The PDK used here is IHP SG13G2 with a modified .lib file: the timing, capacitance and power values were changed, while the .lef, .gds and wire RC files are unchanged. All results below are for the modified .lib, and differ from what the original PDK gives.

<file path="src/rtl/mem_bus_arbiter_if.sv">
// rtl/mem_bus_arbiter_if.sv - req/gnt memory bus with one-cycle response
interface mem_bus_arbiter_if #(
    parameter int AW = 64,
    parameter int SW = 8,
    parameter int DW = 64
);
    logic          req;
    logic          wen;
    logic [AW-1:0] addr;
    logic [SW-1:0] strb;
    logic [DW-1:0] wdata;
    logic          gnt;
    logic          err;
    logic [DW-1:0] rdata;

    modport master (
        output req, wen, addr, strb, wdata,
        input  gnt, err, rdata
    );

    modport slave (
        input  req, wen, addr, strb, wdata,
        output gnt, err, rdata
    );
endinterface

</file>
<file path="src/rtl/mem_bus_arbiter.sv">
// rtl/mem_bus_arbiter.sv - imem/dmem to single memory port arbiter
module mem_bus_arbiter #(
    parameter int MEM_ADDR_W = 64,
    parameter int MEM_STRB_W = 8,
    parameter int MEM_DATA_W = 64,
    parameter int MAX_STARVE = 4
) (
    input  logic                    g_clk,
    input  logic                    g_reset,
    mem_bus_arbiter_if.slave        imem,
    mem_bus_arbiter_if.slave        dmem,
    mem_bus_arbiter_if.master       mem,
    output logic [1:0]              arb_owner
);

    typedef enum logic [1:0] {
        ST_IDLE   = 2'd0,
        ST_LOCK_I = 2'd1,
        ST_LOCK_D = 2'd2
    } state_e;

    localparam logic [1:0] OWN_NONE   = 2'b00;
    localparam logic [1:0] OWN_I      = 2'b01;
    localparam logic [1:0] OWN_D      = 2'b10;
    localparam logic [3:0] STARVE_MAX = 4'(MAX_STARVE);

    state_e                 state_q, state_d;
    logic [1:0]             rsp_owner_q, rsp_owner_d;
    logic [3:0]             starve_q, starve_d;
    logic [1:0]             sel;
    logic                   sel_req;
    logic                   sel_wen;
    logic [MEM_ADDR_W-1:0]  sel_addr;
    logic [MEM_STRB_W-1:0]  sel_strb;
    logic [MEM_DATA_W-1:0]  sel_wdata;
    logic                   i_grant;
    logic                   d_grant;

    // A locked port keeps the downstream payload stable until it is granted
    always_comb begin
        sel = OWN_NONE;
        case (state_q)
            ST_LOCK_I: sel = OWN_I;
            ST_LOCK_D: sel = OWN_D;
            default: begin
                if (imem.req && dmem.req)
                    sel = (starve_q == STARVE_MAX) ? OWN_I : OWN_D;
                else if (imem.req)
                    sel = OWN_I;
                else if (dmem.req)
                    sel = OWN_D;
            end
        endcase
    end

    always_comb begin
        sel_req   = 1'b0;
        sel_wen   = 1'b0;
        sel_addr  = '0;
        sel_strb  = '0;
        sel_wdata = '0;
        case (sel)
            OWN_I: begin
                sel_req   = imem.req;
                sel_wen   = imem.wen;
                sel_addr  = imem.addr;
                sel_strb  = imem.strb;
                sel_wdata = imem.wdata;
            end
            OWN_D: begin
                sel_req   = dmem.req;
                sel_wen   = dmem.wen;
                sel_addr  = dmem.addr;
                sel_strb  = dmem.strb;
                sel_wdata = dmem.wdata;
            end
            default: ;
        endcase
    end

    assign mem.req   = sel_req;
    assign mem.wen   = sel_wen;
    assign mem.addr  = sel_addr;
    assign mem.strb  = sel_strb;
    assign mem.wdata = sel_wdata;
    assign arb_owner = sel;

    assign imem.gnt = mem.gnt && (sel == OWN_I);
    assign dmem.gnt = mem.gnt && (sel == OWN_D);
    assign i_grant  = sel_req && mem.gnt && (sel == OWN_I);
    assign d_grant  = sel_req && mem.gnt && (sel == OWN_D);

    assign imem.err   = mem.err && (rsp_owner_q == OWN_I);
    assign dmem.err   = mem.err && (rsp_owner_q == OWN_D);
    assign imem.rdata = mem.rdata;
    assign dmem.rdata = mem.rdata;

    always_comb begin
        state_d = state_q;
        case (state_q)
            ST_IDLE: begin
                if (sel_req && !mem.gnt)
                    state_d = (sel == OWN_I) ? ST_LOCK_I : ST_LOCK_D;
            end
            ST_LOCK_I: if (mem.gnt || !imem.req) state_d = ST_IDLE;
            ST_LOCK_D: if (mem.gnt || !dmem.req) state_d = ST_IDLE;
            default:   state_d = ST_IDLE;
        endcase
    end

    always_comb begin
        rsp_owner_d = (sel_req && mem.gnt) ? sel : OWN_NONE;
        starve_d    = starve_q;
        if (i_grant)
            starve_d = 4'd0;
        else if (d_grant && imem.req)
            starve_d = (starve_q >= STARVE_MAX) ? STARVE_MAX : starve_q + 4'd1;
    end

    always_ff @(posedge g_clk or posedge g_reset) begin
        if (g_reset) begin
            state_q     <= ST_IDLE;
            rsp_owner_q <= OWN_NONE;
            starve_q    <= 4'd0;
        end else begin
            state_q     <= state_d;
            rsp_owner_q <= rsp_owner_d;
            starve_q    <= starve_d;
        end
    end

endmodule

</file>
<file path="src/flat_wrapper.sv">
// flat-port wrapper written by rule: the top's interface ports become plain ports
module mem_bus_arbiter_flat 
#(
    parameter int MEM_ADDR_W = 64,
    parameter int MEM_STRB_W = 8,
    parameter int MEM_DATA_W = 64,
    parameter int MAX_STARVE = 4
)
  (g_clk, g_reset, arb_owner, imem_req, imem_wen, imem_addr, imem_strb, imem_wdata, imem_gnt, imem_err, imem_rdata, dmem_req, dmem_wen, dmem_addr, dmem_strb, dmem_wdata, dmem_gnt, dmem_err, dmem_rdata, mem_req, mem_wen, mem_addr, mem_strb, mem_wdata, mem_gnt, mem_err, mem_rdata);
  mem_bus_arbiter_if #(.AW(64), .SW(8), .DW(64)) imem_i ();
  mem_bus_arbiter_if #(.AW(64), .SW(8), .DW(64)) dmem_i ();
  mem_bus_arbiter_if #(.AW(64), .SW(8), .DW(64)) mem_i ();
  input  logic g_clk;
  input  logic g_reset;
  output logic [1:0] arb_owner;
  input wire logic [$bits(imem_i.req)-1:0] imem_req;
  input wire logic [$bits(imem_i.wen)-1:0] imem_wen;
  input wire logic [$bits(imem_i.addr)-1:0] imem_addr;
  input wire logic [$bits(imem_i.strb)-1:0] imem_strb;
  input wire logic [$bits(imem_i.wdata)-1:0] imem_wdata;
  output wire logic [$bits(imem_i.gnt)-1:0] imem_gnt;
  output wire logic [$bits(imem_i.err)-1:0] imem_err;
  output wire logic [$bits(imem_i.rdata)-1:0] imem_rdata;
  input wire logic [$bits(dmem_i.req)-1:0] dmem_req;
  input wire logic [$bits(dmem_i.wen)-1:0] dmem_wen;
  input wire logic [$bits(dmem_i.addr)-1:0] dmem_addr;
  input wire logic [$bits(dmem_i.strb)-1:0] dmem_strb;
  input wire logic [$bits(dmem_i.wdata)-1:0] dmem_wdata;
  output wire logic [$bits(dmem_i.gnt)-1:0] dmem_gnt;
  output wire logic [$bits(dmem_i.err)-1:0] dmem_err;
  output wire logic [$bits(dmem_i.rdata)-1:0] dmem_rdata;
  output wire logic [$bits(mem_i.req)-1:0] mem_req;
  output wire logic [$bits(mem_i.wen)-1:0] mem_wen;
  output wire logic [$bits(mem_i.addr)-1:0] mem_addr;
  output wire logic [$bits(mem_i.strb)-1:0] mem_strb;
  output wire logic [$bits(mem_i.wdata)-1:0] mem_wdata;
  input wire logic [$bits(mem_i.gnt)-1:0] mem_gnt;
  input wire logic [$bits(mem_i.err)-1:0] mem_err;
  input wire logic [$bits(mem_i.rdata)-1:0] mem_rdata;
  assign imem_i.req = imem_req;
  assign imem_i.wen = imem_wen;
  assign imem_i.addr = imem_addr;
  assign imem_i.strb = imem_strb;
  assign imem_i.wdata = imem_wdata;
  assign imem_gnt = imem_i.gnt;
  assign imem_err = imem_i.err;
  assign imem_rdata = imem_i.rdata;
  assign dmem_i.req = dmem_req;
  assign dmem_i.wen = dmem_wen;
  assign dmem_i.addr = dmem_addr;
  assign dmem_i.strb = dmem_strb;
  assign dmem_i.wdata = dmem_wdata;
  assign dmem_gnt = dmem_i.gnt;
  assign dmem_err = dmem_i.err;
  assign dmem_rdata = dmem_i.rdata;
  assign mem_req = mem_i.req;
  assign mem_wen = mem_i.wen;
  assign mem_addr = mem_i.addr;
  assign mem_strb = mem_i.strb;
  assign mem_wdata = mem_i.wdata;
  assign mem_i.gnt = mem_gnt;
  assign mem_i.err = mem_err;
  assign mem_i.rdata = mem_rdata;
  mem_bus_arbiter #(.MEM_ADDR_W(MEM_ADDR_W), .MEM_STRB_W(MEM_STRB_W), .MEM_DATA_W(MEM_DATA_W), .MAX_STARVE(MAX_STARVE)) u_core (.g_clk(g_clk), .g_reset(g_reset), .imem(imem_i), .dmem(dmem_i), .mem(mem_i), .arb_owner(arb_owner));
endmodule
</file>
<file path="config.mk">
export PLATFORM = ihp-sg13g2
export DESIGN_NAME = mem_bus_arbiter_flat
export DESIGN_NICKNAME = d
export VERILOG_FILES = /design/src/rtl/mem_bus_arbiter_if.sv /design/src/rtl/mem_bus_arbiter.sv /design/src/flat_wrapper.sv
export SDC_FILE = /design/constraint.sdc
export NUM_CORES = 1
export LEC_CHECK = 0
export ABC_AREA = 1
export BUFFER_PORTS_ARGS = -buffer_cell sg13g2_buf_2
export CAP_MARGIN = 25
export CORE_AREA = 18 18 191 194
export DETAILED_ROUTE_END_ITERATION = 10
export DIE_AREA = 0 0 209 212
export GPL_TIMING_DRIVEN = 0
export LIB_FILES = /design/modified/sg13g2_stdcell_typ_1p20V_25C.lib
export SYNTH_ARGS = -nofsm -noshare
export SYNTH_HDL_FRONTEND = slang
export SYNTH_SLANG_ARGS = --single-unit
</file>
<file path="constraint.sdc">
create_clock -name g_clk -period 2.55 [get_ports g_clk]
set_input_delay 0.765 -clock g_clk [delete_from_list [all_inputs] [get_ports g_clk]]
set_output_delay 0.765 -clock g_clk [all_outputs]
set_load 0.01 [all_outputs]
</file>
<file path="ihp-sg13g2_excerpts/config.mk">
# Excerpt of ihp-sg13g2/config.mk
# A value set with ?= is a default, which the design's own settings replace.
export DONT_USE_CELLS += \
sg13g2_lgcp_1 \
sg13g2_sighold \
sg13g2_slgcp_1 \
sg13g2_dfrbp_2
export IO_PLACER_V ?= Metal2
export IO_PLACER_H ?= Metal3
export MIN_ROUTING_LAYER    ?= Metal2
export MAX_ROUTING_LAYER    ?= Metal5
</file>
<file path="ihp-sg13g2_excerpts/tech.lef">
# Excerpt of ihp-sg13g2/lef/sg13g2_tech.lef
LAYER Metal1
  TYPE ROUTING ;
  DIRECTION HORIZONTAL ;
  PITCH 0.42 ;
  WIDTH 0.16 ;
END Metal1
LAYER Metal2
  TYPE ROUTING ;
  DIRECTION VERTICAL ;
  PITCH 0.48 ;
  WIDTH 0.20 ;
END Metal2
LAYER Metal3
  TYPE ROUTING ;
  DIRECTION HORIZONTAL ;
  PITCH 0.42 ;
  WIDTH 0.20 ;
END Metal3
LAYER Metal4
  TYPE ROUTING ;
  DIRECTION VERTICAL ;
  PITCH 0.48 ;
  WIDTH 0.20 ;
END Metal4
LAYER Metal5
  TYPE ROUTING ;
  DIRECTION HORIZONTAL ;
  PITCH 0.42 ;
  WIDTH 0.20 ;
END Metal5
# Excerpt of ihp-sg13g2/lef/sg13g2_stdcell.lef
SITE CoreSite
  CLASS CORE ;
  SIZE 0.48 BY 3.78 ;
END CoreSite
</file>
<file path="ihp-sg13g2_excerpts/setRC.tcl">
# Excerpt of ihp-sg13g2/setRC.tcl
# Resistance in kohm and capacitance in pF, per um of wire. Final timing uses extracted values instead.
set_layer_rc -layer Metal2 -resistance 2.53519E-03 -capacitance 1.69121E-04
set_layer_rc -layer Metal3 -resistance 1.54329E-03 -capacitance 1.82832E-04
set_layer_rc -layer Metal4 -resistance 6.31424E-04 -capacitance 1.66454E-04
set_layer_rc -layer Metal5 -resistance 6.84051E-04 -capacitance 8.57431E-05
set_wire_rc -signal -resistance 2.07259E-03 -capacitance 1.73072E-04
set_wire_rc -clock -resistance 2.48603E-03 -capacitance 1.44812E-04
</file>
<file path="ihp-sg13g2_excerpts/modified/cells.lib">
/* modified .lib: these are not the original PDK's values */
/* Excerpt of the modified library that the flow read. Cells: for some kinds of gate, the type with
   the most total area after synthesis of the first run. Some cells of the worst setup path after
   synthesis of the first run are included. Some of that path's arcs have their delay table, with
   only the index points near the path's slews and loads. Where several tables fit an arc's edges,
   the slowest sets its delay; tables that set no delay on this path are left out. Further tables
   are examples, with their first few index points only. Everything else is left out. */
/* /design/modified/sg13g2_stdcell_typ_1p20V_25C.lib (modified) */
library (sg13g2_stdcell_typ_1p20V_25C) {
  delay_model : table_lookup;
  capacitive_load_unit (1,pf);
  leakage_power_unit : "1pW";
  time_unit : "1ns";
  voltage_unit : "1V";
  nom_voltage : 1.2;
  power_lut_template (POWER_7x7ds1) {
    variable_1 : input_transition_time;
    variable_2 : total_output_net_capacitance;
  }
  lu_table_template (TIMING_DELAY_7x7ds1) {
    variable_1 : input_net_transition;
    variable_2 : total_output_net_capacitance;
  }
  cell (sg13g2_a21o_1) {
    area : 12.7008;
    cell_leakage_power : 232.695;
    pin (X) {
      direction : "output";
      function : "((A1*A2)+B1)";
      max_capacitance : 0.3;
      timing () {
        related_pin : "A1";
        timing_sense : positive_unate;
        timing_type : combinational;
        cell_rise (TIMING_DELAY_7x7ds1) {
          index_1 ("0.0186, 0.0966, 0.174");
          index_2 ("0.001, 0.0234, 0.039");
          values ( \
            "0.125191, 0.234763, 0.302983", \
            "0.180797, 0.290561, 0.358749", \
            "0.220204, 0.331709, 0.39995" \
          );
        }
      }
    }
    pin (A1) {
      direction : "input";
      capacitance : 0.00307087;
    }
    pin (A2) {
      direction : "input";
      capacitance : 0.00317229;
    }
    pin (B1) {
      direction : "input";
      capacitance : 0.00297374;
    }
  }
  cell (sg13g2_and3_1) {
    area : 12.7008;
    cell_leakage_power : 277.191;
    pin (X) {
      direction : "output";
      function : "(A*B*C)";
      max_capacitance : 0.3;
      timing () {
        related_pin : "A";
        timing_sense : positive_unate;
        timing_type : combinational;
        cell_rise (TIMING_DELAY_7x7ds1) {
          index_1 ("0.0186, 0.0966");
          index_2 ("0.001, 0.0234, 0.039");
          values ( \
            "0.10788, 0.19861, 0.251365", \
            "0.14604, 0.237382, 0.290483" \
          );
        }
      }
    }
    pin (A) {
      direction : "input";
      capacitance : 0.00225679;
    }
    pin (B) {
      direction : "input";
      capacitance : 0.00223782;
    }
    pin (C) {
      direction : "input";
      capacitance : 0.00224501;
    }
  }
  cell (sg13g2_buf_1) {
    area : 7.2576;
    cell_leakage_power : 204.086;
    pin (X) {
      direction : "output";
      function : "A";
      max_capacitance : 0.3;
      internal_power () {
        related_pin : "A";
        rise_power (POWER_7x7ds1) {
          index_1 ("0.0186, 0.0966, 0.174");
          index_2 ("0.001, 0.0234");
          values ( \
            "0.00485726, 0.00520576", \
            "0.00462659, 0.00491224", \
            "0.00465888, 0.00486843" \
          );
        }
      }
    }
    pin (A) {
      direction : "input";
      capacitance : 0.00269343;
    }
  }
  cell (sg13g2_buf_2) {
    area : 9.072;
    pin (X) {
      direction : "output";
      function : "A";
      max_capacitance : 0.6;
      timing () {
        related_pin : "A";
        timing_sense : positive_unate;
        timing_type : combinational;
        cell_rise (TIMING_DELAY_7x7ds1) {
          index_1 ("0.0186, 0.0966");
          index_2 ("0.001, 0.0468, 0.078");
          values ( \
            "0.0504615, 0.113582, 0.15297", \
            "0.0841576, 0.148251, 0.187596" \
          );
        }
      }
    }
    pin (A) {
      direction : "input";
      capacitance : 0.00311692;
    }
  }
  cell (sg13g2_dfrbpq_1) {
    area : 48.9888;
    cell_leakage_power : 832.141;
    pin (Q) {
      direction : "output";
      function : "IQ";
      max_capacitance : 0.3;
      timing () {
        related_pin : "CLK";
        timing_sense : non_unate;
        timing_type : rising_edge;
        cell_rise (TIMING_DELAY_7x7ds1) {
          index_1 ("0.0186, 0.0966, 0.174");
          index_2 ("0.001, 0.0234");
          values ( \
            "0.198516, 0.281376", \
            "0.246231, 0.329822", \
            "0.278831, 0.362268" \
          );
        }
      }
    }
    pin (CLK) {
      direction : "input";
      capacitance : 0.00218805;
    }
    pin (D) {
      direction : "input";
      capacitance : 0.0011215;
    }
    pin (RESET_B) {
      direction : "input";
      capacitance : 0.00401846;
    }
    ff (IQ,IQN) {
      clear : "RESET_B'";
      clocked_on : "CLK";
      next_state : "D";
    }
  }
  cell (sg13g2_inv_1) {
    area : 5.4432;
    cell_leakage_power : 91.9847;
    pin (Y) {
      direction : "output";
      function : "!(A)";
      max_capacitance : 0.3;
      timing () {
        related_pin : "A";
        timing_sense : negative_unate;
        timing_type : combinational;
        cell_rise (TIMING_DELAY_7x7ds1) {
          index_1 ("0.0186, 0.0966, 0.174");
          index_2 ("0.001, 0.0234");
          values ( \
            "0.0273511, 0.112913", \
            "0.0529784, 0.169414", \
            "0.0657809, 0.21417" \
          );
        }
      }
    }
    pin (A) {
      direction : "input";
      capacitance : 0.00237998;
    }
  }
  cell (sg13g2_nand2_1) {
    area : 7.2576;
    cell_leakage_power : 90.9951;
    pin (Y) {
      direction : "output";
      function : "!(A*B)";
      max_capacitance : 0.3;
      internal_power () {
        related_pin : "B";
        rise_power (POWER_7x7ds1) {
          index_1 ("0.0186, 0.0966, 0.174");
          index_2 ("0.001, 0.0234, 0.039");
          values ( \
            "0.00260868, 0.00280599, 0.00277299", \
            "0.00240467, 0.00262394, 0.00263089", \
            "0.00256025, 0.00254147, 0.0025911" \
          );
        }
      }
    }
    pin (A) {
      direction : "input";
      capacitance : 0.00253962;
    }
    pin (B) {
      direction : "input";
      capacitance : 0.00262075;
    }
  }
  cell (sg13g2_nand2_2) {
    area : 10.8864;
    pin (Y) {
      direction : "output";
      function : "!(A*B)";
      max_capacitance : 0.6;
      timing () {
        related_pin : "A";
        timing_sense : negative_unate;
        timing_type : combinational;
        cell_fall (TIMING_DELAY_7x7ds1) {
          index_1 ("0.0186, 0.0966");
          index_2 ("0.001, 0.0468");
          values ( \
            "0.0391402, 0.181167", \
            "0.0686165, 0.239538" \
          );
        }
      }
    }
    pin (A) {
      direction : "input";
      capacitance : 0.00492063;
    }
    pin (B) {
      direction : "input";
      capacitance : 0.00502755;
    }
  }
  cell (sg13g2_nor2_2) {
    area : 10.8864;
    cell_leakage_power : 175.813;
    pin (Y) {
      direction : "output";
      function : "!(A+B)";
      max_capacitance : 0.3;
      timing () {
        related_pin : "A";
        timing_sense : negative_unate;
        timing_type : combinational;
        cell_rise (TIMING_DELAY_7x7ds1) {
          index_1 ("0.0186, 0.0966");
          index_2 ("0.001, 0.0234, 0.039");
          values ( \
            "0.0543645, 0.14656, 0.209153", \
            "0.0865648, 0.188919, 0.25261" \
          );
        }
      }
    }
    pin (A) {
      direction : "input";
      capacitance : 0.00632562;
    }
    pin (B) {
      direction : "input";
      capacitance : 0.00610871;
    }
  }
  cell (sg13g2_o21ai_1) {
    area : 9.072;
    cell_leakage_power : 212.755;
    pin (Y) {
      direction : "output";
      function : "!((A1+A2)*B1)";
      max_capacitance : 0.3;
      timing () {
        related_pin : "B1";
        timing_sense : negative_unate;
        timing_type : combinational;
        when : "(!A1 * A2)";
        cell_rise (TIMING_DELAY_7x7ds1) {
          index_1 ("0.0186, 0.0966");
          index_2 ("0.001, 0.0234");
          values ( \
            "0.0458698, 0.18176", \
            "0.087486, 0.257698" \
          );
        }
      }
      internal_power () {
        related_pin : "B1";
        rise_power (POWER_7x7ds1) {
          index_1 ("0.0186, 0.0966, 0.174");
          index_2 ("0.001, 0.0234");
          values ( \
            "0.00231303, 0.00301445", \
            "0.00210356, 0.00269209", \
            "0.00230607, 0.00249452" \
          );
        }
      }
    }
    pin (A1) {
      direction : "input";
      capacitance : 0.00316926;
    }
    pin (A2) {
      direction : "input";
      capacitance : 0.00314016;
    }
    pin (B1) {
      direction : "input";
      capacitance : 0.00301705;
    }
  }
  cell (sg13g2_or2_1) {
    area : 9.072;
    pin (X) {
      direction : "output";
      function : "(A+B)";
      max_capacitance : 0.3;
      timing () {
        related_pin : "A";
        timing_sense : positive_unate;
        timing_type : combinational;
        cell_fall (TIMING_DELAY_7x7ds1) {
          index_1 ("0.0186, 0.0966");
          index_2 ("0.001, 0.0234");
          values ( \
            "0.0890192, 0.151081", \
            "0.117204, 0.180056" \
          );
        }
      }
    }
    pin (A) {
      direction : "input";
      capacitance : 0.00234531;
    }
    pin (B) {
      direction : "input";
      capacitance : 0.00218226;
    }
  }
  cell (sg13g2_or4_1) {
    area : 14.5152;
    cell_leakage_power : 182.44;
    pin (X) {
      direction : "output";
      function : "(A+B+C+D)";
      max_capacitance : 0.3;
    }
    pin (A) {
      direction : "input";
      capacitance : 0.00245846;
    }
    pin (B) {
      direction : "input";
      capacitance : 0.00237229;
    }
    pin (C) {
      direction : "input";
      capacitance : 0.00234117;
    }
    pin (D) {
      direction : "input";
      capacitance : 0.00226318;
    }
  }
}
</file>
(results with the modified .lib)
# After elaboration in Yosys (flattened, before gate mapping)
# Cells that the tools add are included.
op_classes:
  addsub: 1
  magnitude_cmp: 1
  n_eq_ne: 10
  n_mux: 19
  n_reduce_logical: 18
op_table:
  columns: ["operator", "n"]
  rows:
  - ["one-hot mux 64 bit (2 select lines)", 2]
  - ["2-to-1 mux 2 bit", 9]
  - ["one-hot mux 8 bit (2 select lines)", 1]
  - ["2-to-1 mux 4 bit", 3]
  - ["logical AND 1 bit", 10]
  - ["equality test 2 x 1 -> 1 bit (second input constant)", 3]
  - ["equality test 2 bit (second input constant)", 3]
  - ["inequality test 2 x 1 -> 1 bit (second input constant)", 3]
  - ["one-hot mux 2 bit (3 select lines)", 1]
  - ["adder 4 x 1 -> 4 bit (second input constant)", 1]
  - ["equality test 4 x 3 -> 1 bit (second input constant)", 1]
  - [">= comparator 4 x 3 -> 1 bit (second input constant)", 1]
  - ["one-hot mux 1 bit (2 select lines)", 2]
  - ["one-hot mux 2 bit (2 select lines)", 1]
  - ["logical NOT 1 bit", 3]
  - ["AND reduction 3 bit", 1]
  - ["logical NOT 2 bit", 1]
  - ["logical OR 1 bit", 2]
  - ["nonzero test 2 bit", 1]
word_totals:
  reg_bits: 8
  elab_cells: 52

# Logic depth before layout (Yosys ltp)
# Gate-level depths: netlist of the first run.
logic_depth:
  depth_word: 11
  depth_mapped: 10

# Worst setup path before layout of the first run
# No wires, ideal clock.
synth_path:
  kind: "input -> output"
  startpoint: "in imem_req"
  endpoint: "out mem_addr[15]"
  arrival_ns: 1.639
  path_slack_ns: 0.146
  stages: 10
  n_path_buf: 3
  path_cell_list: "nand2_1 > or2_1 > nand2_1 > nand2_2 > nand2_1 > buf_2 > buf_2 > buf_2 > nand2_1 > o21ai_1"
synth_between:
  elab_chain_len: 5
  word_cells_on_any_way: 7
synth_lines:
  columns: ["element", "line_no", "rtl"]
  rows:
  - ["start: declaration", "flat_wrapper.sv:16", "input wire logic [$bits(imem_i.req)-1:0] imem_req;"]
  - ["2-to-1 mux 2 bit or logical AND 1 bit (tied branches)", "mem_bus_arbiter.sv:48, mem_bus_arbiter.sv:46", null]
  - ["2-to-1 mux 2 bit *", "mem_bus_arbiter.sv:46", "if (imem.req && dmem.req)"]
  - ["one-hot mux 2 bit (2 select lines) *", "mem_bus_arbiter.sv:42", "case (state_q)"]
  - ["equality test 2 bit or equality test 2 x 1 -> 1 bit (tied branches)", "mem_bus_arbiter.sv:62", "case (sel)"]
  - ["one-hot mux 64 bit (2 select lines) *", "mem_bus_arbiter.sv:62", null]
  - ["end: declaration", "flat_wrapper.sv:34", "output wire logic [$bits(mem_i.addr)-1:0] mem_addr;"]
# Every way passes the cells marked *; elsewhere a longest branch is shown, timed or not.

# Worst setup path after layout of the first run
layout_path:
  startpoint: "in imem_req"
  endpoint: "out mem_strb[6]"
layout_between:
  elab_chain_len: 5
  word_cells_on_any_way: 7
layout_lines:
  columns: ["element", "line_no", "rtl"]
  rows:
  - ["2-to-1 mux 2 bit or logical AND 1 bit (tied branches)", "mem_bus_arbiter.sv:48, mem_bus_arbiter.sv:46", null]
  - ["2-to-1 mux 2 bit *", "mem_bus_arbiter.sv:46", null]
  - ["one-hot mux 2 bit (2 select lines) *", "mem_bus_arbiter.sv:42", null]
  - ["equality test 2 bit or equality test 2 x 1 -> 1 bit (tied branches)", "mem_bus_arbiter.sv:62", null]
  - ["one-hot mux 8 bit (2 select lines) *", "mem_bus_arbiter.sv:62", null]
  - ["end: declaration", "flat_wrapper.sv:35", "output wire logic [$bits(mem_i.strb)-1:0] mem_strb;"]
# Marked as above.

# Use of the excerpt's cells after synthesis of the first run
synth_cell_usage:
  columns: ["cell_type", "n", "total_area_um2"]
  rows:
  - ["o21ai_1", 137, 1242.9]
  - ["nand2_1", 155, 1124.9]
  - ["buf_1", 134, 972.5]
  - ["inv_1", 149, 811.0]
  - ["dfrbpq_1", 7, 342.9]
  - ["buf_2", 26, 235.9]
  - ["nand2_2", 4, 43.5]
  - ["nor2_2", 3, 32.7]
  - ["or4_1", 2, 29.0]
  - ["or2_1", 2, 18.1]
  - ["a21o_1", 1, 12.7]
  - ["and3_1", 1, 12.7]
  - ["other types (7)", 17, 148.8]
  - ["total", 638, 5027.7]

# Worst setup path after synthesis of the first run, arc by arc
# No wires, ideal clock.
synth_path_start:
  kind: "input -> output"
  input_arrival_ns: 0.7650
synth_arcs:
  columns: ["cell_type", "pins", "edge_in_out", "input_slew_ns", "load_cap_pF", "arc_delay_ns", "out_arrival_ns"]
  rows:
  - ["nand2_1", "A to Y", "rise to fall", 0.0000, 0.0057, 0.0613, 0.8263]
  - ["or2_1", "A to X", "fall to fall", 0.0703, 0.0025, 0.1119, 0.9382]
  - ["nand2_1", "A to Y", "fall to rise", 0.0260, 0.0098, 0.0716, 1.0099]
  - ["nand2_2", "A to Y", "rise to fall", 0.0803, 0.0073, 0.0852, 1.0951]
  - ["nand2_1", "A to Y", "fall to rise", 0.0636, 0.0032, 0.0596, 1.1546]
  - ["buf_2", "A to X", "rise to rise", 0.0462, 0.0145, 0.0811, 1.2358]
  - ["buf_2", "A to X", "rise to rise", 0.0380, 0.0317, 0.1013, 1.3371]
  - ["buf_2", "A to X", "rise to rise", 0.0675, 0.0258, 0.1061, 1.4431]
  - ["nand2_1", "A to Y", "rise to fall", 0.0579, 0.0029, 0.0713, 1.5144]
  - ["o21ai_1", "B1 to Y", "fall to rise", 0.0519, 0.0100, 0.1241, 1.6385]
synth_capture:
  arrival_ns: 1.6385
  required_ns: 1.7850
  path_slack_ns: 0.1465

(results with the modified .lib)
==> qor.txt, run 1 <==
Final WS setup: -173 ps
GP Congestion: 0.630
Clk pin slew, worst setup/hold paths: 20 ps
Tot GR Track Use: 0.0977
Core ar.: 30000 um^2
cts bufs inserted: 3
Final ANT Viol Nets: 0
Cell Chain, Critical Path: buf_16 -> nand2_2 -> or2_1 -> nand2_2 -> nand2_2 -> buf_1 -> nand2_2 -> buf_8 -> buf_16 -> buf_2 -> buf_16 -> buf_8 -> nand2_1 -> o21ai_1 -> buf_2
capturing element type of the critical path: output pin
Detailed Route Iter0 Violations: 315
CTS HTree Levels: 1
DR pass1 iterations: 4
WP data arrival: 1960 ps
Worst-Margin Slew: 293 ps
P per Cell Area: 159 nW/um^2
Yosys cell types: 19
max_cap viols: 0
Reg area: 343 um^2
area of the multi-input gates: 3060 um^2
drt wl/cell: 28.0 um
Clk Latency, worst-skew pair: 110 ps
highest-delay cell along the critical path: or2_1
clock skew: 1.66 ps
max-fanout violation count: 0
drt total wl: 35.6 mm
most frequent CP cell: nand2_2
Avg Inst Size Synth: 7.88 um^2
post-synthesis register bit count: 7
# clock sinks: 7
Setup WS pre-CTS: -699 ps
minimum clock period: 2720 ps
CP peak stage delay: 130 ps
Max Root-Sink Buffers: 2
P&R area growth vs syn: 142%
fin crit share: 1.07
tap cells: 0
CP Launch Type: primary input
antenna cell count: 0
Die Ht: 212 um
Max FO, Critical Path: 8
fmax: 367 MHz
fillcell total: 2000
Net Count, Synth: 982
number of global-route vias before repair: 5831
largest cells by area after synthesis: o21ai_1 25%, nand2_1 22%, buf_1 19%
Crit path required time: 1790 ps
cell family with most CP delay: buffers and inverters
area leader, netlist: o21ai_1
gr busiest metal: Metal2
nets: 1614
largest net degree at the start of global routing: 9
residual DRC count: 0
share of layout cells above drive strength 1: 0.592
Starting Density: 0.168
most frequent cells in the layout: 578 x buf_2, 159 x buf_1, 149 x inv_1, 137 x o21ai_1, 113 x nand2_2
Final Max Tran Viols: 0
Metal3 usage: 0.154
Synth Instances: 638
I/O Buffers: 551
Die W: 209 um
Metal2 usage: 0.246
Crit Path Category: in -> out
CTS tree: built
Seq/Total Area, Yosys: 0.0682
RSZ-0062 raised after global routing: true
post-synth top area share: 0.247
Pwr Total: 1.94 mW
GR Overflow Total: 0
worst hold path class: reg -> reg
hold buffers post-CTS: 0
Core Util, Final: 0.407
Root Driver: buf_8
GR Metal4 Demand/Resource: 0.00201
initial antenna violation count: 0
# setup viols final: 139
Slew HR: 0.883
Yosys Warn Count: 1
Bufs and invs on worst path: 8
dpl hpwl: 31.6 mm
Die Area: 44300 um^2
commonest non-fill, non-tap cell in the layout: buf_2
failing checks: setup timing
global-route wire length before repair: 48.1 mm
Netlist Area Pre-Place: 5030 um^2
via count: 5897
Hold Fails Final Rpt: 0
I/O pins: 616
DR vias/cell: 4.65
Rows: 46
outcome: finished with violations
Leak Pwr: 1950 nW
worst vdd ir: 3.48 mV
-- sequential cells by signal, summed over array words and instances, names as in the netlist --
name,flops
u_core.state_q,2
u_core.starve_q,3
u_core.rsp_owner_q,2
-- logic make-up after synthesis --
| family | count (synthesis) | synth area share |
|---|---|---|
| AO/OA/AOI/OAI | 138 | 0.250 |
| flip-flops | 7 | 0.0682 |
| buffers and inverters | 310 | 0.403 |
| AND/OR/NAND/NOR | 183 | 0.279 |
-- where the power goes --
group          total, mW  internal (mW)  switching, mW
clock              0.114         0.0752         0.0373
sequential         0.199          0.185         0.0137
combinational       1.63          0.836          0.792
total               1.94           1.10          0.843
-- worst min-delay path, cell delays in order (launching register included) --
cell and delay, ps:
dfrbpq_1 240, nand2_1 70, nand2_1 70
-- per-stage QoR --
stage | hold slack [ps] | std cells | instance area [um^2] | TNS (ps)
after floorplan | 377 | 638 | 5030 | 0
after global placement | 403 | 1189 | 10000 | -32980
after detailed placement | 411 | 1219 | 10200 | -56940
after CTS | 418 | 1258 | 11600 | -4920
after global routing | 478 | 1269 | 12200 | -28480
final | 431 | 1269 | 12200 | -14940
-- cells in the mapped netlist, drive strengths merged --
cell	n
a21o	1
or2	2
and3	1
nand2b	1
nor3	1
nor2	7
inv	150
o21ai	137
dfrbpq	7
nor2b	2
buf	160
nand3	8
nand2	159
or4	2
-- metal layers --
metal	part of all wire	wire length [um]
Metal5	0	0
Metal4	0.028	989
Metal3	0.42	15000
Metal2	0.55	19600
-- what timing repair did --
item | CTS | global route
setup buffers | 39 | 26
pin swaps | 14 | 14
setup endpoints to repair | 137 | 147
gates cloned | 0 | 0
gates resized for setup | 178 | 72
-- cell type report --
type,instances,share of cell area
Buffer,155,0.119
Multi-Input combinational cell,321,0.251
Inverter,150,0.0673
Sequential cell,7,0.0281
Clock inverter,1,0.000447
Timing Repair Buffer,632,0.529
Clock buffer,3,0.00581
-- worst paths after layout --
check                                   start                     to  slack (ps)  cells after the start
min in group asynchronous             g_reset     u_core.starve_q[0]        1110                      2
max in group asynchronous             g_reset  u_core.rsp_owner_q[0]        1410                      2
max                                  imem_req            mem_strb[6]        -170                     15
min                         u_core.state_q[1]      u_core.state_q[1]         430                      2
max reg2reg                u_core.starve_q[0]     u_core.starve_q[1]         750                     15
min reg2reg                 u_core.state_q[1]      u_core.state_q[1]         430                      2
Power figures use the tool's default switching activity.
==> inputs of run 2 (changes only) <==
--- a/config.mk
+++ b/config.mk
@@ -11,8 +11,8 @@
 export CORE_AREA = 18 18 191 194
 export DETAILED_ROUTE_END_ITERATION = 10
 export DIE_AREA = 0 0 209 212
-export GPL_TIMING_DRIVEN = 0
 export LIB_FILES = /design/modified/sg13g2_stdcell_typ_1p20V_25C.lib
+export PLACE_DENSITY = 0.6
 export SYNTH_ARGS = -nofsm -noshare
 export SYNTH_HDL_FRONTEND = slang
 export SYNTH_SLANG_ARGS = --single-unit
(results with the modified .lib)
==> run 2 against run 1 <==
Against the previous run:
- wire length fell by 23%
- highest routed layer unchanged
- die area did not move
- combinational power fell by 9%
- first-iteration DRC count fell by 45%
- the flow still finishes with violations (setup timing)
- cell count fell by 22%
- via count fell by 21%
==> qor.txt, run 2 (synthesized netlist as in run 1, its figures left out) <==
Die Area: 44300 um^2 (unchanged)
DR pass1 iterations: 4 (unchanged)
drt total wl: 27.5 mm (-23%)
Crit path required time: 1790 ps (about the same)
worst hold slack: 435 ps (+3.58 ps)
initial antenna violation count: 0 (unchanged)
Crit Path Category: in -> out
worst reg2reg startpoint: u_core.starve_q[2]
Starting Density: 0.168 (unchanged)
Final Max Tran Viols: 0 (unchanged)
WP data arrival: 1810 ps (-150 ps)
fmax: 389 MHz (+5.9%)
fillcell total: 2092 (+4.6%)
Pwr Total: 1.78 mW (-8.2%)
# setup viols final: 8 (-94%)
Worst setup endpoint: mem_addr[24]
dpl hpwl: 24.1 mm (-24%)
max reg flops: 3 (unchanged)
CTS tree: built
Clk pin slew, worst setup/hold paths: 20 ps (about the same)
residual DRC count: 0 (unchanged)
Max Root-Sink Buffers: 2 (unchanged)
max_cap viols: 0 (unchanged)
max-fanout violation count: 0 (unchanged)
Worst-Margin Slew: 282 ps (-10.2 ps)
Tot GR Track Use: 0.0743 (-0.0234)
worst hold path class: reg -> reg
Clk Latency, worst-skew pair: 110 ps (about the same)
Top Registers: u_core.starve_q (3), u_core.rsp_owner_q (2), u_core.state_q (2)
nets: 1339 (-17%)
Worst Setup SP: imem_req
Reg2Reg Depth: 16 (+1)
tap cells: 0 (unchanged)
drt wl/cell: 27.7 um (-1.4%)
FF-to-FF setup slack: 710 ps (-40 ps)
number of global-route vias before repair: 4814 (-17%)
capturing element type of the critical path: output pin
GR Overflow Total: 0 (unchanged)
Leak Pwr: 2100 nW (+7.9%)
GP Congestion: 0.628 (-0.36%)
I/O pins: 616 (unchanged)
Die W: 209 um (unchanged)
area of the multi-input gates: 3100 um^2 (+1.3%)
Final ANT Viol Nets: 0 (unchanged)
Detailed Route Iter0 Violations: 173 (-45%)
I/O Buffers: 423 (-23%)
CP Launch Type: primary input
outcome: finished with violations
DR vias/cell: 4.66 (+0.39%)
Max FO, Critical Path: 7 (-1)
Most flops, register: u_core.starve_q
Worst R2R End: u_core.starve_q[1]
Final WS setup: -20.7 ps (+152 ps)
antenna cell count: 0 (unchanged)
# clock sinks: 7 (unchanged)
worst vdd ir: 2.40 mV (-31%)
CTS HTree Levels: 1 (unchanged)
via count: 4637 (-21%)
failing checks: setup timing
minimum clock period: 2570 ps (-152 ps)
P&R area growth vs syn: 102%
commonest non-fill, non-tap cell in the layout: buf_2
Root Driver: buf_8
global-route wire length before repair: 37.0 mm (-23%)
clock skew: 0.682 ps (-0.980 ps)
Rows: 46 (unchanged)
P per Cell Area: 176 nW/um^2 (+10%)
largest net degree at the start of global routing: 9 (unchanged)
Die Ht: 212 um (unchanged)
Reg area: 343 um^2 (unchanged)
fin crit share: 1.01 (-0.0598)
Core ar.: 30000 um^2 (unchanged)
share of layout cells above drive strength 1: 0.624 (+0.0319)
Hold Fails Final Rpt: 0 (unchanged)
cts bufs inserted: 3 (unchanged)
most frequent cells in the layout: 432 x buf_2, 150 x inv_1, 137 x o21ai_1, 124 x nand2_2, 35 x nand2_1
RSZ-0062 raised after global routing: true
Slew HR: 0.887 (+0.00407)
==> run 2: critical path, cell delays in order <==
cell	delay, ps
buf_16	50
nand2_2	70
or2_1	120
nand2_2	70
nand2_2	80
nand2_2	100
buf_8	110
buf_4	100
buf_1	70
nand2_1	70
o21ai_1	90
buf_2	120
==> run 2: layout make-up <==
class / count / share of cell area
clock buffer: 3 / 0.00697
inverter: 150 / 0.0806
multi-input combinational: 321 / 0.305
clock inverter: 1 / 0.000536
sequential: 7 / 0.0338
timing repair buffer: 512 / 0.573
==> run 2: report_power, final <==
part,internal (mW),switching [mW]
registers,0.186,0.0127
clock network,0.0751,0.0326
logic,0.788,0.686
==> run 2: through the flow <==
stage / TNS [ps] / utilization / cells / worst slack [ps] / area (um^2)
detailed placement: -13010 / 0.289 / 978 / -157 / 8670
floorplan: 0 / - / 638 / 146 / 5030
global route: -9420 / 0.339 / 994 / -132 / 10200
finish: -59.3 / 0.339 / 994 / -20.7 / 10200
CTS: -374 / 0.307 / 990 / -28.9 / 9190
global placement: -12830 / 0.289 / 977 / -147 / 8660
==> run 2: per-layer routing <==
metal	vias to the layer above	track usage	wire length, um
Metal5	-	0	0
Metal4	0	0.00131	528
Metal3	85	0.134	12900
Metal2	2066	0.165	14100
Metal1	2486	-	-
==> run 2: worst min-delay path by stage <==
| stage | startpoint | to | cells after the start |
|---|---|---|---|
| after floorplan | u_core.starve_q[1] | u_core.starve_q[1] | 2 |
| after CTS | u_core.state_q[1] | u_core.state_q[1] | 2 |
| after detailed placement | u_core.state_q[1] | u_core.state_q[1] | 2 |
| after global placement | u_core.starve_q[1] | u_core.starve_q[1] | 2 |
| after global routing | u_core.starve_q[1] | u_core.starve_q[1] | 2 |
| final | u_core.state_q[1] | u_core.state_q[1] | 2 |
==> run 2: repair_timing <==
item,in CTS,in global routing
pin swaps,3,11
setup endpoints to repair,137,140
gates cloned,0,0
resized for setup,63,138
setup buffers,8,6
hold buffers,0,0
==> inputs of run 3 (changes only) <==
--- a/config.mk
+++ b/config.mk
@@ -5,14 +5,14 @@
 export SDC_FILE = /design/constraint.sdc
 export NUM_CORES = 1
 export LEC_CHECK = 0
-export ABC_AREA = 1
+export ABC_AREA = 0
 export BUFFER_PORTS_ARGS = -buffer_cell sg13g2_buf_2
 export CAP_MARGIN = 25
-export CORE_AREA = 18 18 191 194
+export CORE_AREA = 18 18 193 196
 export DETAILED_ROUTE_END_ITERATION = 10
-export DIE_AREA = 0 0 209 212
+export DIE_AREA = 0 0 211 214
 export LIB_FILES = /design/modified/sg13g2_stdcell_typ_1p20V_25C.lib
-export PLACE_DENSITY = 0.6
+export PLACE_DENSITY = 0.63
 export SYNTH_ARGS = -nofsm -noshare
 export SYNTH_HDL_FRONTEND = slang
 export SYNTH_SLANG_ARGS = --single-unit
(results with the modified .lib)
==> run 3 against run 2 <==
Against the previous run:
- the run still ends with setup timing unresolved
- wire length grew 6.3%
- total power shrank 11%
- non-clock buffer count grew 22
- clock-buffer cell count is the same
- worst hold slack gained 38 ps
- synthesized cell count grew 2.8%
- via count grew 12%
- critical path depth shrank 1
- critical path type unchanged
==> qor.txt, run 3 <==
residual DRC count: 0 (unchanged)
CP peak stage delay: 240 ps (+120 ps)
fillcell total: 2049 (-2.1%)
Avg Inst Size Synth: 9.45 um^2 (+20%)
post-synthesis simple-gate area fraction: 0.372 (+0.0927)
most common cell in the netlist: nand2_1
Max Root-Sink Buffers: 2 (unchanged)
Internal: 0.977 mW (-6.8%)
share of layout cells above drive strength 1: 0.525 (-0.0991)
cts bufs inserted: 3 (unchanged)
clock network fraction of total power: 0.067 (+0.006)
post-synth top area share: 0.283 (+0.0355)
outcome: finished with violations
Metal3 wire length: 14.8 mm (+15%)
Combinational Power Share: 0.818 (-0.009)
NetSw: 0.606 mW (-17%)
Top Registers: u_core.starve_q (3), u_core.rsp_owner_q (2), u_core.state_q (2)
DR pass1 iterations: 5 (+1)
Die W: 211 um (+0.96%)
fin crit share: 1.07 (+0.0635)
Root Driver: buf_8
compound-gate portion of the synthesized area: 0.306 (+0.0564)
ys flop type: dfrbpq_1
Starting Density: 0.204 (+0.0363)
Crit Path Category: in -> out
worst hold path class: reg -> reg
CTS HTree Levels: 1 (unchanged)
fmax: 366 MHz (-5.9%)
Netlist Area Pre-Place: 6200 um^2 (+23%)
switching share of total power: 0.382 (-0.0282)
dpl hpwl: 26.0 mm (+7.6%)
fin cells: 1014 (+2.0%)
Leak Pwr: 2080 nW (-1.1%)
most frequent CP cell: buf_16
number of global-route vias before repair: 5394 (+12%)
Hold Fails Final Rpt: 0 (unchanged)
post-route cell area: 10900 um^2 (+7.4%)
max_cap viols: 0 (unchanged)
# clock sinks: 7 (unchanged)
P&R area growth vs syn: 76.0%
WP data arrival: 1970 ps (+160 ps)
CP Launch Type: primary input
Max FO, Critical Path: 7 (unchanged)
drt wl/cell: 28.8 um (+4.2%)
placed cells: 998 (+2.0%)
Net Count, Synth: 1000 (+1.8%)
failing checks: setup timing
xor/xnor share of the synthesized area: 0 (unchanged)
Yosys cell types: 27 (+8)
Yosys Warn Count: 1 (unchanged)
minimum clock period: 2730 ps (+162 ps)
largest family of logic cells by synthesized area: simple AND/OR/NAND/NOR gates
Die Area: 45200 um^2 (+1.9%)
# setup viols final: 138 (+130)
highest-delay cell along the critical path: a221oi_1
max-fanout violation count: 0 (unchanged)
via count: 5186 (+12%)
GR Overflow Total: 0 (unchanged)
Final ANT Viol Nets: 0 (unchanged)
DR vias/cell: 5.11 (+9.6%)
tap cells: 0 (unchanged)
Metal4 WL: 476 um (-9.8%)
Setup WS pre-CTS: -294 ps (-136 ps)
Final Max Tran Viols: 0 (unchanged)
Worst-Margin Slew: 487 ps (+204 ps)
P per Cell Area: 145 nW/um^2 (-17%)
Seq/Total Area, Yosys: 0.0553 (-0.0129)
Final WS setup: -183 ps (-162 ps)
CTS tree: built
most frequent cells in the layout: 437 x buf_2, 143 x nand2_1, 138 x a21o_1, 113 x nor2_1, 41 x buf_1
Most flops, register: u_core.starve_q
clock skew: 0.518 ps (-0.164 ps)
commonest non-fill, non-tap cell in the layout: buf_2
Detailed Route Iter0 Violations: 239 (+38%)
worst vdd ir: 3.15 mV (+31%)
Rows: 46 (unchanged)
post-synthesis register bit count: 7 (unchanged)
I/O Buffers: 423 (unchanged)
largest cells by area after synthesis: a21o_1 28%, nand2_1 17%, nor2_1 17%
Clk Latency, worst-skew pair: 110 ps (about the same)
Synth Instances: 656 (+2.8%)
max reg flops: 3 (unchanged)
initial antenna violation count: 0 (unchanged)
antenna cell count: 0 (unchanged)
Clk pin slew, worst setup/hold paths: 20 ps (about the same)
wl on Metal2: 13.9 mm (-1.1%)
Core ar.: 30400 um^2 (+1.4%)
multiplexer area fraction after synthesis: 0 (unchanged)
GP Congestion: 0.622 (-0.97%)
nets: 1359 (+1.5%)
area leader, netlist: a21o_1
Seq pwr share: 0.115 (+0.004)
Cell Chain, Critical Path: buf_16 -> buf_1 -> and2_1 -> a221oi_1 -> buf_2 -> buf_8 -> buf_16 -> buf_16 -> nor2_1 -> a21o_1 -> buf_2
Tot GR Track Use: 0.0784 (+0.00412)
RSZ-0062 raised after global routing: true
I/O pins: 616 (unchanged)
capturing element type of the critical path: output pin
global-route wire length before repair: 40.3 mm (+8.8%)
setup_tns: -18510 ps (-18450 ps)
Crit path required time: 1790 ps (about the same)
Die Ht: 214 um (+0.94%)
most frequent cells after synthesis: 143 x nand2_1, 142 x nor2_1, 138 x a21o_1, 138 x buf_1, 22 x buf_2
largest net degree at the start of global routing: 9 (unchanged)
drt total wl: 29.2 mm (+6.3%)
Slew HR: 0.806 (-0.0815)
placed inst area: 9470 um^2 (+9.3%)
## run 3: worst max-delay path, delay by kind of cell
family | cells | cell delay (ps)
and+or+nand+nor | 2 | 150
AOI/OAI and AO/OA | 2 | 430
buffers and inverters | 7 | 610
## run 3: worst paths after layout
path,slack [ps],startpoint,depth (start not counted),end
worst max-delay path,-180,imem_req,11,mem_wdata[21]
worst min-delay path,470,u_core.state_q[1],1,u_core.state_q[0]
worst max register to register,980,u_core.state_q[0],6,u_core.starve_q[1]
worst min register to register,470,u_core.state_q[1],1,u_core.state_q[0]
max in group asynchronous,1470,g_reset,2,u_core.state_q[0]
min in group asynchronous,1060,g_reset,2,u_core.starve_q[2]
## run 3: cells by family after synthesis
group | count (synthesis)
compound gates | 152
buf+inv | 188
flops | 7
simple gates | 309
## run 3: power by group through the flow
| stage | Sequential, mW | Clock, mW | Combinational (mW) |
|---|---|---|---|
| CTS | 0.182 | 0.106 | 1.27 |
| global placement | 0.183 | 0 | 1.05 |
| detailed placement | 0.183 | 0 | 1.06 |
| finish | 0.183 | 0.106 | 1.30 |
| global route | 0.185 | 0.112 | 1.39 |
| floorplan | 0.179 | 0 | 0.640 |
## run 3: per-layer routing
layer   part of all wire  global-route usage  vias to the layer above
Metal5          0.000068                   0                        -
Metal4             0.016             0.00179                        2
Metal3              0.51               0.145                       94
Metal2              0.48               0.170                     2400
Metal1                 -                   -                     2690
## run 3: timing repair
item / CTS / global route
setup endpoints to repair: 139 / 139
pin swaps: 94 / 22
gates resized for setup: 112 / 17
hold buffers: 0 / 0
setup buffers: 10 / 3
## run 3: through the flow
step | utilization | hold WS, ps | power, mW
6_report | 0.359 | 473 | 1.59
4_1_cts | 0.354 | 482 | 1.56
5_1_grt | 0.359 | 516 | 1.68
3_3_place_gp | 0.312 | 478 | 1.23
3_5_place_dp | 0.312 | 476 | 1.24
2_1_floorplan | - | 398 | 0.819
## run 3: cell type report
class / instances / area [um^2] / area share
Inverter: 8 / 45.4 / 0.00416
Clock buffer: 3 / 70.8 / 0.00648
Clock inverter: 1 / 5.44 / 0.000499
Timing Repair Buffer: 534 / 6140 / 0.562
Multi-Input combinational cell: 461 / 4310 / 0.395
Sequential cell: 7 / 343 / 0.0314
